`src/rtl/phase1_sequencer_if.sv`:
```
// Bundle of host control, per-cell status and sequencer outputs for phase1_sequencer.
//   master : host/cell side, drives control and per-cell status, observes sequencer outputs
//   slave  : sequencer side
// Control      : ctl_ready (start level), ctl_double_buffer, cell_mask[N_CELL]
// Cell status  : done_batch, done_all, in_flight, pipe_done, v_rempty (all N_CELL wide)
// Outputs      : dispatch[1:0] (01 batch, 10 flush), buf_sel, batch_count[BATCH_W],
//                busy, ctl_done, err_limit
interface phase1_sequencer_if #(
  parameter int unsigned N_CELL  = 14,
  parameter int unsigned BATCH_W = 16
);
  logic               ctl_ready;
  logic               ctl_double_buffer;
  logic [N_CELL-1:0]  cell_mask;
  logic [N_CELL-1:0]  done_batch;
  logic [N_CELL-1:0]  done_all;
  logic [N_CELL-1:0]  in_flight;
  logic [N_CELL-1:0]  pipe_done;
  logic [N_CELL-1:0]  v_rempty;
  logic [1:0]         dispatch;
  logic               buf_sel;
  logic [BATCH_W-1:0] batch_count;
  logic               busy;
  logic               ctl_done;
  logic               err_limit;

  modport master (
    output ctl_ready, ctl_double_buffer, cell_mask,
    output done_batch, done_all, in_flight, pipe_done, v_rempty,
    input  dispatch, buf_sel, batch_count, busy, ctl_done, err_limit
  );

  modport slave (
    input  ctl_ready, ctl_double_buffer, cell_mask,
    input  done_batch, done_all, in_flight, pipe_done, v_rempty,
    output dispatch, buf_sel, batch_count, busy, ctl_done, err_limit
  );
endinterface

```
`src/rtl/phase1_sequencer.sv`:
```
// Phase-1 control-path sequencer.
// Reduces per-cell status (masked by cell_mask) into four registered flags, then runs a
// batch-dispatch FSM: dispatch batches until every participating cell reports done_all
// (or the batch limit is hit, raising err_limit), issue a flush, wait for a programmable
// run of quiescent cycles, then report ctl_done and optionally swap the active buffer.
// Ports:
//   clk   : system clock
//   reset : asynchronous active-low reset
//   bus   : phase1_sequencer_if.slave (control, per-cell status, sequencer outputs)
module phase1_sequencer #(
  parameter int unsigned N_CELL       = 14,
  parameter int unsigned DRAIN_CYCLES = 4,
  parameter int unsigned BATCH_W      = 16,
  parameter int unsigned MAX_BATCHES  = 65535
) (
  input  logic              clk,
  input  logic              reset,
  phase1_sequencer_if.slave bus
);

  localparam int unsigned DrainW = $clog2(DRAIN_CYCLES + 1);
  localparam logic [DrainW-1:0]  DrainLast = DrainW'(DRAIN_CYCLES);
  localparam logic [BATCH_W-1:0] BatchMax  = BATCH_W'(MAX_BATCHES);

  typedef enum logic [2:0] {
    StIdle,
    StDispatch,
    StSettle,
    StWaitBatch,
    StFlush,
    StDrain,
    StDone
  } state_e;

  state_e             state_q, state_d;
  logic               batch_done_q, batch_done_d;
  logic               all_done_q, all_done_d;
  logic               flight_q, flight_d;
  logic               quiet_q, quiet_d;
  logic [DrainW-1:0]  drain_q, drain_d;
  logic [BATCH_W-1:0] batch_count_q, batch_count_d;
  logic               err_limit_q, err_limit_d;
  logic               buf_sel_q, buf_sel_d;

  // Status stage: masked-out cells count as done and quiet, never in flight.
  always_comb begin
    batch_done_d = &(bus.done_batch | ~bus.cell_mask);
    all_done_d   = &(bus.done_all | ~bus.cell_mask);
    flight_d     = |(bus.in_flight & bus.cell_mask);
    quiet_d      = &((bus.pipe_done & bus.v_rempty) | ~bus.cell_mask);
  end

  always_comb begin
    state_d       = state_q;
    drain_d       = drain_q;
    batch_count_d = batch_count_q;
    err_limit_d   = err_limit_q;
    buf_sel_d     = buf_sel_q;

    unique case (state_q)
      StIdle: begin
        if (bus.ctl_ready) begin
          state_d       = StDispatch;
          batch_count_d = '0;
          err_limit_d   = 1'b0;
        end
      end
      StDispatch: begin
        // Saturating: never wraps back to zero.
        if (batch_count_q != '1) begin
          batch_count_d = batch_count_q + BATCH_W'(1);
        end
        state_d = StSettle;
      end
      // Gives the status stage one edge to capture the cells' reaction to the dispatch.
      StSettle: state_d = StWaitBatch;
      StWaitBatch: begin
        if (batch_done_q && !flight_q) begin
          if (all_done_q) begin
            state_d = StFlush;
          end else if (batch_count_q == BatchMax) begin
            err_limit_d = 1'b1;
            state_d     = StFlush;
          end else begin
            state_d = StDispatch;
          end
        end
      end
      StFlush: begin
        drain_d = '0;
        state_d = StDrain;
      end
      StDrain: begin
        // Any non-quiet cycle restarts the debounce window.
        if (drain_q == DrainLast) begin
          state_d = StDone;
          if (bus.ctl_double_buffer) begin
            buf_sel_d = ~buf_sel_q;
          end
        end else if (quiet_q) begin
          drain_d = drain_q + DrainW'(1);
        end else begin
          drain_d = '0;
        end
      end
      StDone: begin
        if (!bus.ctl_ready) begin
          state_d = StIdle;
        end
      end
      default: state_d = StIdle;
    endcase
  end

  always_comb begin
    bus.dispatch = 2'b00;
    bus.busy     = 1'b0;
    bus.ctl_done = 1'b0;
    unique case (state_q)
      StDispatch: begin
        bus.dispatch = 2'b01;
        bus.busy     = 1'b1;
      end
      StFlush: begin
        bus.dispatch = 2'b10;
        bus.busy     = 1'b1;
      end
      StSettle, StWaitBatch, StDrain: bus.busy = 1'b1;
      StDone:                         bus.ctl_done = 1'b1;
      default: ;
    endcase
  end

  assign bus.buf_sel     = buf_sel_q;
  assign bus.batch_count = batch_count_q;
  assign bus.err_limit   = err_limit_q;

  always_ff @(posedge clk or negedge reset) begin
    if (!reset) begin
      state_q       <= StIdle;
      batch_done_q  <= 1'b0;
      all_done_q    <= 1'b0;
      flight_q      <= 1'b0;
      quiet_q       <= 1'b0;
      drain_q       <= '0;
      batch_count_q <= '0;
      err_limit_q   <= 1'b0;
      buf_sel_q     <= 1'b0;
    end else begin
      state_q       <= state_d;
      batch_done_q  <= batch_done_d;
      all_done_q    <= all_done_d;
      flight_q      <= flight_d;
      quiet_q       <= quiet_d;
      drain_q       <= drain_d;
      batch_count_q <= batch_count_d;
      err_limit_q   <= err_limit_d;
      buf_sel_q     <= buf_sel_d;
    end
  end

endmodule

```
`src/flat_wrapper.sv`:
```
// flat-port wrapper written by rule: the top's interface ports become plain ports
module phase1_sequencer_flat 
#(
  parameter int unsigned N_CELL       = 14,
  parameter int unsigned DRAIN_CYCLES = 4,
  parameter int unsigned BATCH_W      = 16,
  parameter int unsigned MAX_BATCHES  = 65535
)
  (clk, reset, bus_ctl_ready, bus_ctl_double_buffer, bus_cell_mask, bus_done_batch, bus_done_all, bus_in_flight, bus_pipe_done, bus_v_rempty, bus_dispatch, bus_buf_sel, bus_batch_count, bus_busy, bus_ctl_done, bus_err_limit);
  phase1_sequencer_if #(.N_CELL(N_CELL), .BATCH_W(BATCH_W)) bus_i ();
  input  logic clk;
  input  logic reset;
  input wire logic [$bits(bus_i.ctl_ready)-1:0] bus_ctl_ready;
  input wire logic [$bits(bus_i.ctl_double_buffer)-1:0] bus_ctl_double_buffer;
  input wire logic [$bits(bus_i.cell_mask)-1:0] bus_cell_mask;
  input wire logic [$bits(bus_i.done_batch)-1:0] bus_done_batch;
  input wire logic [$bits(bus_i.done_all)-1:0] bus_done_all;
  input wire logic [$bits(bus_i.in_flight)-1:0] bus_in_flight;
  input wire logic [$bits(bus_i.pipe_done)-1:0] bus_pipe_done;
  input wire logic [$bits(bus_i.v_rempty)-1:0] bus_v_rempty;
  output wire logic [$bits(bus_i.dispatch)-1:0] bus_dispatch;
  output wire logic [$bits(bus_i.buf_sel)-1:0] bus_buf_sel;
  output wire logic [$bits(bus_i.batch_count)-1:0] bus_batch_count;
  output wire logic [$bits(bus_i.busy)-1:0] bus_busy;
  output wire logic [$bits(bus_i.ctl_done)-1:0] bus_ctl_done;
  output wire logic [$bits(bus_i.err_limit)-1:0] bus_err_limit;
  assign bus_i.ctl_ready = bus_ctl_ready;
  assign bus_i.ctl_double_buffer = bus_ctl_double_buffer;
  assign bus_i.cell_mask = bus_cell_mask;
  assign bus_i.done_batch = bus_done_batch;
  assign bus_i.done_all = bus_done_all;
  assign bus_i.in_flight = bus_in_flight;
  assign bus_i.pipe_done = bus_pipe_done;
  assign bus_i.v_rempty = bus_v_rempty;
  assign bus_dispatch = bus_i.dispatch;
  assign bus_buf_sel = bus_i.buf_sel;
  assign bus_batch_count = bus_i.batch_count;
  assign bus_busy = bus_i.busy;
  assign bus_ctl_done = bus_i.ctl_done;
  assign bus_err_limit = bus_i.err_limit;
  phase1_sequencer #(.N_CELL(N_CELL), .DRAIN_CYCLES(DRAIN_CYCLES), .BATCH_W(BATCH_W), .MAX_BATCHES(MAX_BATCHES)) u_core (.clk(clk), .reset(reset), .bus(bus_i));
endmodule
```
`config.mk`:
```
export PLATFORM = asap7
export DESIGN_NAME = phase1_sequencer_flat
export DESIGN_NICKNAME = d
export VERILOG_FILES = /design/src/rtl/phase1_sequencer_if.sv /design/src/rtl/phase1_sequencer.sv /design/src/flat_wrapper.sv
export SDC_FILE = /design/constraint.sdc
export NUM_CORES = 1
export LEC_CHECK = 0
export BUFFER_PORTS_ARGS = -buffer_cell BUFx2_ASAP7_75t_R
export CAP_MARGIN = 20
export CORE_ASPECT_RATIO = 2
export CORE_UTILIZATION = 45
export CORNER = TC
export CTS_BUF_LIST = BUFx4_ASAP7_75t_R BUFx8_ASAP7_75t_R
export DETAILED_ROUTE_END_ITERATION = 10
export PLACE_DENSITY = 0.78
export SLEW_MARGIN = 20
export SYNTH_ARGS = -nofsm -noshare
export SYNTH_HDL_FRONTEND = slang
export SYNTH_SLANG_ARGS = --single-unit
```
`constraint.sdc`:
```
# times in ps, capacitances in fF
create_clock -name clk -period 378 [get_ports clk]
set_input_delay 37.8 -clock clk [delete_from_list [all_inputs] [get_ports clk]]
set_output_delay 37.8 -clock clk [all_outputs]
set_load 1 [all_outputs]
```
-- Word-level counts from Yosys, hierarchy flattened
Cells that the tools add are included.
- register bits after elaboration: 28
- bits in latches: 0
- memory bits (writable): 0
- bits in read-only memories: 0
- input bits: 88
- output and inout port bits: 22
- logic and storage cells: 72
- memories kept: 0
- add/subtract/negate cells: 2
- multipliers: 0
- div/mod/pow operators: 0
- magnitude comparators: 0
- equality and inequality tests: 17
- shift operators: 0
- multiplexer cells: 21
- bitwise operators: 7
- reductions and logical operators: 16
- operators with widths (cell ; number):
    $or A14 B14 Y14 ; 3
    $reduce_and A14 Y1 ; 3
    $mux W16 ; 2
    $pmux W16 S2 ; 1
    $and A14 B14 Y14 ; 2
    $mux W3 ; 8
    $pmux W3 S7 ; 1
    $add A16 B1 Y16 const B ; 1
    $eq A16 B16 Y1 const B ; 1
    $ne A16 B16 Y1 const B ; 1
    $not A14 Y14 ; 1
    $reduce_or A14 Y1 ; 1
    $eq A3 B3 Y1 const B ; 4
    $ne A2 B1 Y1 const B ; 4
    $ne A2 B2 Y1 const B ; 4
    $eq A3 B2 Y1 const B ; 2
    $mux W1 ; 6
    $pmux W3 S2 ; 1
    $reduce_and A3 Y1 ; 2
    $reduce_bool A2 Y1 ; 3
    $reduce_and A5 Y1 ; 1
    $reduce_or A5 Y1 ; 1
    $pmux W2 S2 ; 1
    $reduce_and A4 Y1 ; 1
    8 further kinds ; 8

-- Longest topological paths before layout
Gate-level depths: netlist of the first run.
- word-level depth: 5
- gate-level depth with buffers: 6

-- Worst setup path after synthesis of the first run
No wires, ideal clock.
- path type: flip-flop to flip-flop
- start point: reg u_core.batch_count_q[2] (netlist: u_core.bus.batch_count[2])
- end point: reg u_core.batch_count_q[11] (netlist: u_core.bus.batch_count[11])
- data arrival time: 269.2 ps
- slack: 83.7 ps
- cell stages (with the launch flop): 6
- clock period less this slack: 294.3 ps
- path through: DFFASRHQNx1 > OR4x1 > OR4x2 > OR2x6 > OR5x1 > AOI21x1
- longest elaborated chain between the ends: 3
- elaborated cells between the ends (all ways): 6
- classes of those cells: 1 x add/sub; 2 x eq/ne; 2 x mux; 1 x reduce/logical
- RTL lines (item ; RTL line ; source):
    start: declaration ; phase1_sequencer.sv:41 ; logic [BATCH_W-1:0] batch_count_q, batch_count_d;
    start signal: assignment ; phase1_sequencer.sv:156 ; batch_count_q <= batch_count_d;
    $add A16 B1 Y16 / $ne A16 B16 Y1 (equally long branches) ; phase1_sequencer.sv:71, phase1_sequencer.sv:70 ;
    $mux W16 / $ne A2 B1 Y1 (equally long branches) ; -- ;
    $pmux W16 S2 / $reduce_and A3 Y1 (equally long branches) ; -- ;
Parallel ways exist; a longest one is shown, timed or not. The select of a mux whose other input is x is not followed.
A chain may end at the register's enable or synchronous reset.

-- Worst setup path in the final report of the first run
- start point: reg u_core.state_q[1]
- end point: reg u_core.batch_count_q[11] (netlist: u_core.bus.batch_count[11])
- longest elaborated chain between the ends: 3
- elaborated cells between the ends (all ways): 7
- classes of those cells: 3 x eq/ne; 1 x mux; 3 x reduce/logical
- RTL lines (item ; RTL line ; source):
    start: declaration ; phase1_sequencer.sv:35 ; state_e state_q, state_d;
    start signal: assignment ; phase1_sequencer.sv:140 ; state_q <= StIdle;
    start signal: assignment ; phase1_sequencer.sv:150 ; state_q <= state_d;
    $eq A3 B1 Y1 / $logic_not A3 Y1 (equally long branches) ; phase1_sequencer.sv:60 ; unique case (state_q)
    $ne A2 B1 Y1 (no source line) (tied with other cells) ; -- ;
    $reduce_and A3 Y1 (no source line) ; -- ;
Parallel ways exist; a longest one is shown, timed or not.

==> impl_metrics.yaml, run 1 <==
run_status:
  status: "complete, no violations"
worst_setup_path:
  max_stage_delay_ps: 92
  cp_max_fo: 10
  critical_path.slowest_cell: "DFFASRHQNx1"
  reg2reg_depth: 5
  crit_type: "flip-flop to flip-flop"
  cp.required_ps: 416
  reg2reg_slack_ps: 72
  worstSetupEndpointType: "flip-flop"
  cp_top_family: "simple AND/OR/NAND/NOR gates"
  crit_cells: 5
  critPathBufInv: 1
  path_cells: "INVx2 -> OR4x2 -> OR2x6 -> OR5x1 -> AOI21x1"
  worst_setup_path_start_kind: "flip-flop"
  crit_arrival_ps: 343
drt:
  wl_m2_microns: 225
  routed_wl_microns: 709
  viasPerCell: 5.90
  wire_per_inst_microns: 1.57
  final_antenna_net_count: 0
  first_pass_iters: 4
  m4_length_microns: 95
  drc: 0
  dr_wl_m3_microns: 332
  initialDrtViolationCount: 68
  dr_total_vias: 2659
floorplanning:
  dieWidth_microns: 7.72
  start_util_pct: 45.8
  core-area_sq_um: 64.3
  ioPinCount: 110
  dieHeight_microns: 13.4
  num_rows: 42
  die-area_sq_um: 104
clock_tree:
  ctsHtreeMaxLevel: 1
  cts_sinks: 28
  clk_pin_slew_ps: 29
  numCtsBuffers: 3
  insertion_delay_ps: 55
  clock_path_buffers: 2
  cts_tree: "done"
  cts_root_buf: "BUFx4"
  ctsResizeCount: 0
power:
  comb_power_share_pct: 46.5
  switching_share_pct: 37.8
  p_seq_share_pct: 35.3
  p_per_area_nw_per_um2: 6550
  netSwitchingPower_w: 0.000101
  p_leak_nw: 29.5
  ir_drop_mv: 6.03
  intPower_w: 0.000167
  pwr-share-clk_pct: 18.2
sta:
  tightest_slew_ps: 118
  period_share_pct: 80.9
  setup_viol: 0
  rsz0062_at_grt: "false"
  tns_ps: 0
  max_slew_margin_pct: 63.1
  fin_skew_ps: 3.46
  fin_crit_ps: 306
  max_freq_ghz: 3.27
  hold_viol_final: 0
  setup_slack_ps: 72.1
  drv_slew: 0
cells_and_area:
  syn_to_final_growth_pct: 39.3
  final_cell_mix: "BUFx2, INVx1, DFFASRHQNx1, TIEHIx1, AO21x1"
  layout_commonest_cell: "BUFx2"
  drive_gt1_share_pct: 40.3
  antenna_cells: 0
  nNetsFinal: 456
  final_cells: 451
grt:
  overflow: 0
  grt_max_degree: 29
  grt_pass1_wl_microns: 1150
  m4_usage_pct: 5.20
  grtUsagem3_pct: 16.0
  grt_pass1_vias: 2716
  grtUsagem2_pct: 15.8
  grt.busiest_layer: "M3"
  gr-usage-all-layers_pct: 8.37
logic_synthesis:
  synth_flop_cell: "DFFASRHQNx1"
  synthArstFlopShare_pct: 100
  synthCells: 232
  syn_area_sq_um: 29.4
  yosysSeqAreaShare_pct: 36.1
  synth_cell_type_count: 35
  yosysWarnings: 1
  avgSynthCellArea_sq_um: 0.127
  ys_ff_latch: 28
run:
  drv_cap: 0
placement:
  place_inst: 446
  io_buffer_count: 109
  gp_congestion: 0.543
  dpl.hpwl_microns: 613
  pre_cts_ws_ps: 71.1
hold_path:
  whs_path_depth: 3
  min_path_type: "input port to flip-flop"
sequential cells by signal, indices dropped and copies added (netlist names):
register / cells
u_core.all_done_q: 1
u_core.batch_done_q: 1
u_core.bus.batch_count: 16
u_core.bus.buf_sel: 1
u_core.bus.err_limit: 1
u_core.drain_q: 3
u_core.flight_q: 1
u_core.quiet_q: 1
u_core.state_q: 3
power by group through the flow:
stage	combinational, W	clock [W]	sequential [W]
floorplan	0.000100	0	0.0000883
global placement	0.000124	0	0.0000960
detailed placement	0.000125	0	0.0000969
CTS	0.000125	0.0000497	0.0000948
global route	0.000132	0.0000517	0.0000960
finish	0.000125	0.0000488	0.0000948
what timing repair did:
item / in CTS / in global routing
hold endpoints to repair: 1 / 0
hold buffers: 1 / 0
setup buffers: 0 / 0
cells by family (layout without fill, tap and decap cells):
kind of cell	Yosys count	count (layout)	share of synthesized area [%]
buffers and inverters	58	166	9.81
AND/OR/NAND/NOR	72	72	23.9
flip-flops	28	28	36.1
XOR/XNOR	7	7	3.91
other	1	28	0.149
AO/OA/AOI/OAI	66	66	26.2
area by class of cell:
class,instances,area (sq um)
flip-flops and latches,28,10.6
well taps,84,2.45
repair buffers,111,8.11
inverters,51,2.25
multi-input cells,145,15.9
tie cells,28,1.22
clock buffers,4,0.481
fillers,375,23.3
metrics by stage:
stage          area, sq um  hold slack, ps  util (%)  total power (W)
6_report              41.0            11.7      63.8         0.000268
5_1_grt               41.0            11.1      63.8         0.000280
4_1_cts               41.0            13.1      63.8         0.000270
3_5_place_dp          40.4            61.6      62.9         0.000221
3_3_place_gp          40.4            60.3      62.9         0.000220
2_1_floorplan         30.6            16.6         -         0.000188
layer usage:
layer | up-vias | part of all wire (%)
M1 | 1048 | -
M2 | 1370 | 32
M3 | 188 | 47
M4 | 53 | 13
M5 | 0 | 7.6
M6 | 0 | 0
M7 | - | 0
cells in the mapped netlist (all sizes together) (7+ instances only):
library cell  instances  area, sq um
OAI21                 8        0.933
AO221                 7         1.02
INV                  51         2.25
OR4                  14         1.47
DFFASRHQN            28         10.6
AO21                 20         1.75
XNOR2                 7         1.15
OAI22                11         1.60
AND2                  8        0.700
NOR2                 10        0.875
OR3                  13         1.15
NAND2                 7        0.612
BUF                   7        0.642
AND3                  9        0.802
path summary, 6_finish.rpt:
| path | start | end |
|---|---|---|
| max | u_core.state_q[1]$_DFFE_PN0P_ | u_core.bus.batch_count[11]$_DFFE_PN0P_ |
| min | bus_cell_mask[11] | u_core.batch_done_q$_DFF_PN0_ |
| max in group asynchronous | reset | u_core.bus.batch_count[8]$_DFFE_PN0P_ |
| min in group asynchronous | reset | u_core.drain_q[0]$_DFFE_PN0P_ |
| min reg2reg | u_core.bus.batch_count[15]$_DFFE_PN0P_ | u_core.bus.batch_count[15]$_DFFE_PN0P_ |
| max reg2reg | u_core.state_q[1]$_DFFE_PN0P_ | u_core.bus.batch_count[11]$_DFFE_PN0P_ |
worst register-to-register path, stage delays in order (launching register included):
cell         delay, ps
DFFASRHQNx1         92
INVx2               29
OR4x2               64
OR2x6               36
OR5x1               53
AOI21x1             15
Note: power is estimated with default switching activity, not from simulation.
==> inputs of run 2 (changes only) <==
Clock period 378 ps to 300 ps, I/O delays scaled along.
==> run 2 against run 1 <==
Against the previous run: register-to-register slack worse by 64 ps; sequential power is 12% higher; setup slack worse by 64 ps; utilization is 2.0 points higher; critical path type unchanged; largest cell class unchanged.
==> impl_metrics.yaml, run 2 (synthesis results as in run 1) <==
power:
  p_leak_nw: 32.0
  ir_drop_mv: 8.82
  p_per_area_nw_per_um2: 8330
cells_and_area:
  fin_area_sq_um: 42.3
  layout_commonest_cell: "BUFx2"
  final_cell_mix: "BUFx2, INVx1, DFFASRHQNx1, TIEHIx1, AO21x1"
  final_core_util_pct: 65.7
  syn_to_final_growth_pct: 43.7
  antenna_cells: 0
  largest_register_ffs: 16
  drive_gt1_share_pct: 42.7
  nNetsFinal: 471
worst_setup_path:
  cp_max_fo: 7
  reg2reg_slack_ps: 8
  r2r-start: "u_core.bus.batch_count[0]$_DFFE_PN0P_"
  reg2reg_depth: 5
  cp.required_ps: 342
  worstSetupEndpointType: "flip-flop"
  worst_setup_path_start_kind: "flip-flop"
  crit_type: "flip-flop to flip-flop"
  r2r_end: "u_core.bus.batch_count[10]$_DFFE_PN0P_"
  crit_arrival_ps: 334
floorplanning:
  start_util_pct: 45.8
  die-area_sq_um: 104
  ioPinCount: 110
  dieWidth_microns: 7.72
  dieHeight_microns: 13.4
  core-area_sq_um: 64.3
  num_rows: 42
grt:
  grt_pass1_wl_microns: 1180
  gr-usage-all-layers_pct: 8.68
  overflow: 0
  grt_pass1_vias: 2752
  grt_max_degree: 29
drt:
  drc: 0
  dr_wl_m3_microns: 349
  wire_per_inst_microns: 1.57
  wl_m2_microns: 227
  routed_wl_microns: 732
  first_pass_iters: 4
  viasPerCell: 5.98
  initialDrtViolationCount: 65
  dr_total_vias: 2788
  m4_length_microns: 96
  final_antenna_net_count: 0
sta:
  fin_skew_ps: 3.49
  setup_viol: 0
  tightest_slew_ps: 128
  fin_crit_ps: 292
  max_freq_ghz: 3.43
  tns_ps: 0
  whs_ps: 0.523
  max_slew_margin_pct: 60.1
  rsz0062_at_grt: "false"
  drv_slew: 0
  period_share_pct: 97.3
  hold_viol_final: 0
clock_tree:
  clk_pin_slew_ps: 29
  ctsHtreeMaxLevel: 1
  cts_tree: "done"
  numCtsBuffers: 3
  cts_root_buf: "BUFx4"
  clock_path_buffers: 2
  cts_sinks: 28
  insertion_delay_ps: 55
placement:
  place_area_sq_um: 41.6
  dpl.hpwl_microns: 636
  gp_congestion: 0.544
  io_buffer_count: 109
run:
  drv_cap: 0
hold_path:
  min_path_type: "input port to async pin"
run_status:
  status: "complete, no violations"
==> run 2: cell count changes in the layout (fill, tap and decap cells not counted), sizes merged <==
cell	change
INV	+1
BUF	+14
==> run 2: critical path, stage by stage (launching register included) <==
cell	delay, ps
DFFASRHQNx1	77
OR4x1	44
OR4x2	55
OR4x1	54
OAI21x1	17
AND3x2	30
==> run 2: layout make-up <==
class                           instances  area (sq um)
Clock buffer                            3         0.306
Fill cell                             370          22.0
Sequential cell                        28          10.6
Tie cell                               28          1.22
Timing Repair Buffer                  126          9.48
Inverter                               51          2.25
Tap cell                               84          2.45
Multi-Input combinational cell        145          15.9
Clock inverter                          1        0.0729
==> run 2: worst max-delay path by stage <==
stage,cells after the start,end,from,slack (ps)
final,5,u_core.bus.batch_count[10]$_DFFE_PN0P_,u_core.bus.batch_count[0]$_DFFE_PN0P_,8
after global routing,6,u_core.bus.batch_count[5]$_DFFE_PN0P_,u_core.bus.batch_count[0]$_DFFE_PN0P_,0.5
after CTS,6,u_core.bus.batch_count[5]$_DFFE_PN0P_,u_core.bus.batch_count[0]$_DFFE_PN0P_,1
after detailed placement,5,u_core.bus.batch_count[11]$_DFFE_PN0P_,u_core.bus.batch_count[0]$_DFFE_PN0P_,0.8
after global placement,5,u_core.bus.batch_count[11]$_DFFE_PN0P_,u_core.bus.batch_count[0]$_DFFE_PN0P_,5
after floorplan,5,u_core.bus.batch_count[11]$_DFFE_PN0P_,u_core.bus.batch_count[2]$_DFFE_PN0P_,6
==> run 2: where the power goes <==
part	switching (W)	internal [W]	total (W)
Clock	0.0000333	0.0000197	0.0000530
Sequential	0.0000120	0.0000940	0.000106
Combinational	0.0000893	0.000104	0.000193
Total	0.000135	0.000218	0.000352
==> run 2: stage by stage <==
stage          instances  setup WS (ps)  power, W
2_1_floorplan        259           5.75  0.000237
3_3_place_gp         459           4.68  0.000293
3_5_place_dp         459          0.825  0.000295
4_1_cts              464           1.17  0.000347
5_1_grt              466          0.488  0.000367
6_report             466           8.09  0.000352
==> run 2: timing repair <==
| item | 4_1_cts | 5_1_grt |
|---|---|---|
| setup buffers | 0 | 2 |
| hold buffers | 1 | 0 |
| setup endpoints to repair | 0 | 5 |
| endpoints found under the hold margin | 28 | 0 |
| gates resized for setup | 0 | 0 |
==> run 2: routing by layer <==
| metal | vias to the layer above | part of all wire [%] | global-route usage, % |
|---|---|---|---|
| M5 | 0 | 8.1 | 4.73 |
| M6 | 0 | 0 | 0 |
| M1 | 1079 | - | - |
| M4 | 49 | 13 | 4.75 |
| M2 | 1444 | 31 | 16.6 |
| M3 | 216 | 48 | 16.7 |
| M7 | - | 0 | 0 |
==> inputs of run 3 (changes only) <==
Settings changed: ABC_CLOCK_PERIOD_IN_PS set to 320, CTS_BUF_LIST BUFx4_ASAP7_75t_R BUFx8_ASAP7_75t_R to BUFx2_ASAP7_75t_R.
Clock period 300 ps to 320 ps, I/O delays scaled along.
==> run 3 against run 2 <==
Against the previous run: clock skew is 2.8 ps higher; routed wire length is 1.2% lower; critical path depth stayed put; global-route usage is 0.17 points lower; clock power is 20% lower; non-clock buffer count is 7 lower; sequential share of layout area is 0.46 points higher; combinational power is 11% lower; worst hold slack better by 4.5 ps; register-to-register slack better by 3 ps; clock-buffer cell count stayed put; largest cell class unchanged; largest power group unchanged.
==> impl_metrics.yaml, run 3 (synthesis results as in run 1) <==
clock_tree:
  cts_sinks: 28
  cts_tree: "done"
  numCtsBuffers: 3
  clk_pin_slew_ps: 48
  cts_setup_buffers: 0
  ctsHtreeMaxLevel: 1
  cts_root_buf: "BUFx2"
  insertion_delay_ps: 53
  clock_path_buffers: 2
placement:
  io_buffer_count: 109
  dpl.hpwl_microns: 631
  pre_cts_ws_ps: 13.0
  gp_congestion: 0.545
sta:
  setup_slack_ps: 10.6
  period_share_pct: 96.7
  max_freq_ghz: 3.23
  tns_ps: 0
  hold_viol_final: 0
  drv_slew: 0
  setup_viol: 0
  fin_skew_ps: 6.30
  max_slew_margin_pct: 61.6
  tightest_slew_ps: 123
  whs_ps: 5.06
  fin_crit_ps: 309
  rsz0062_at_grt: "false"
floorplanning:
  start_util_pct: 45.8
  dieHeight_microns: 13.4
  num_rows: 42
  ioPinCount: 110
  dieWidth_microns: 7.72
  core-area_sq_um: 64.3
  die-area_sq_um: 104
power:
  ir_drop_mv: 6.71
  total_power_w: 0.000317
  p_per_area_nw_per_um2: 7630
  p_leak_nw: 30.4
drt:
  first_pass_iters: 2
  wire_per_inst_microns: 1.58
  routed_wl_microns: 723
  dr_total_vias: 2696
  initialDrtViolationCount: 48
  drc: 0
  viasPerCell: 5.87
  final_antenna_net_count: 0
grt:
  grt_pass1_vias: 2799
  grt_pass1_wl_microns: 1160
  overflow: 0
  gr-usage-all-layers_pct: 8.51
  grt_max_degree: 29
cells_and_area:
  ff_latch_area_sq_um: 10.6
  nNetsFinal: 464
  antenna_cells: 0
  multi_input_area_sq_um: 15.9
  final_cell_mix: "BUFx2, INVx1, DFFASRHQNx1, TIEHIx1, AO21x1"
  drive_gt1_share_pct: 41.6
  syn_to_final_growth_pct: 41.1
  largest_register_ffs: 16
  fillCellCount: 367
  layout_commonest_cell: "BUFx2"
hold_path:
  min_path_type: "input port to flip-flop"
  whs_path_depth: 3
run:
  drv_cap: 0
worst_setup_path:
  worstSetupEndpointType: "flip-flop"
  crit_arrival_ps: 349
  cp_max_fo: 8
  worst_setup_path_start_kind: "flip-flop"
  crit_type: "flip-flop to flip-flop"
  reg2reg_depth: 5
  cp.required_ps: 360
run_status:
  status: "complete, no violations"
[run 3: cell types whose count changed in the layout (fill, tap and decap cells not counted)]
cell,delta
BUFx2,+3
BUFx3,-6
BUFx4,-3
BUFx6f,-1
[run 3: worst paths after layout]
path | start | to | slack, ps
hold / removal | bus_v_rempty[9] | u_core.quiet_q$_DFF_PN0_ | 5
max in group asynchronous | reset | u_core.bus.err_limit$_DFFE_PN0P_ | 283
setup / recovery | u_core.bus.batch_count[0]$_DFFE_PN0P_ | u_core.bus.batch_count[11]$_DFFE_PN0P_ | 11
hold reg to reg | u_core.bus.batch_count[15]$_DFFE_PN0P_ | u_core.bus.batch_count[15]$_DFFE_PN0P_ | 59
setup reg to reg | u_core.bus.batch_count[0]$_DFFE_PN0P_ | u_core.bus.batch_count[11]$_DFFE_PN0P_ | 11
min in group asynchronous | reset | u_core.drain_q[0]$_DFFE_PN0P_ | 7
[run 3: power breakdown]
part | leakage [nW] | switching [W] | internal (W) | total (W)
combinational | 25.8 | 0.0000788 | 0.0000934 | 0.000172
clock | 0.281 | 0.0000310 | 0.0000111 | 0.0000422
sequential | 4.27 | 0.0000147 | 0.0000877 | 0.000102
[run 3: cell type report]
class,instances,share of cell area (%)
Tie cell,28,2.95
Multi-Input combinational cell,145,38.3
Sequential cell,28,25.6
Tap cell,84,5.90
Clock inverter,1,0.176
Clock buffer,3,0.527
Timing Repair Buffer,119,21.2
Inverter,51,5.41
[run 3: stage by stage]
| stage | cell area (sq um) | cells | utilization [%] |
|---|---|---|---|
| 3_3_place_gp | 41.1 | 454 | 64.0 |
| 4_1_cts | 41.5 | 459 | 64.6 |
| 2_1_floorplan | 30.6 | 259 | - |
| 3_5_place_dp | 41.1 | 454 | 64.0 |
| 6_report | 41.5 | 459 | 64.6 |
| 5_1_grt | 41.5 | 459 | 64.6 |
[run 3: timing repair]
action / in CTS / in global routing
hold endpoints to repair: 28 / 0
hold buffers: 1 / 0
resized for setup: 0 / 0
[run 3: layer usage]
metal / vias up / global-route usage, % / share of wire, % / routed length (microns)
M1: 1066 / - / - / -
M2: 1383 / 15.2 / 31 / 222
M3: 195 / 16.8 / 47 / 340
M4: 52 / 5.20 / 14 / 98
M5: 0 / 4.81 / 8.4 / 61
M6: 0 / 0 / 0 / 0
M7: - / 0 / 0 / 0
[run 3: critical path, cell delays in order (launching register included)]
cell and delay [ps]:
DFFASRHQNx1 84, OR4x1 46, OR4x2 62, OR2x6 36, OR5x1 53, AOI21x1 15
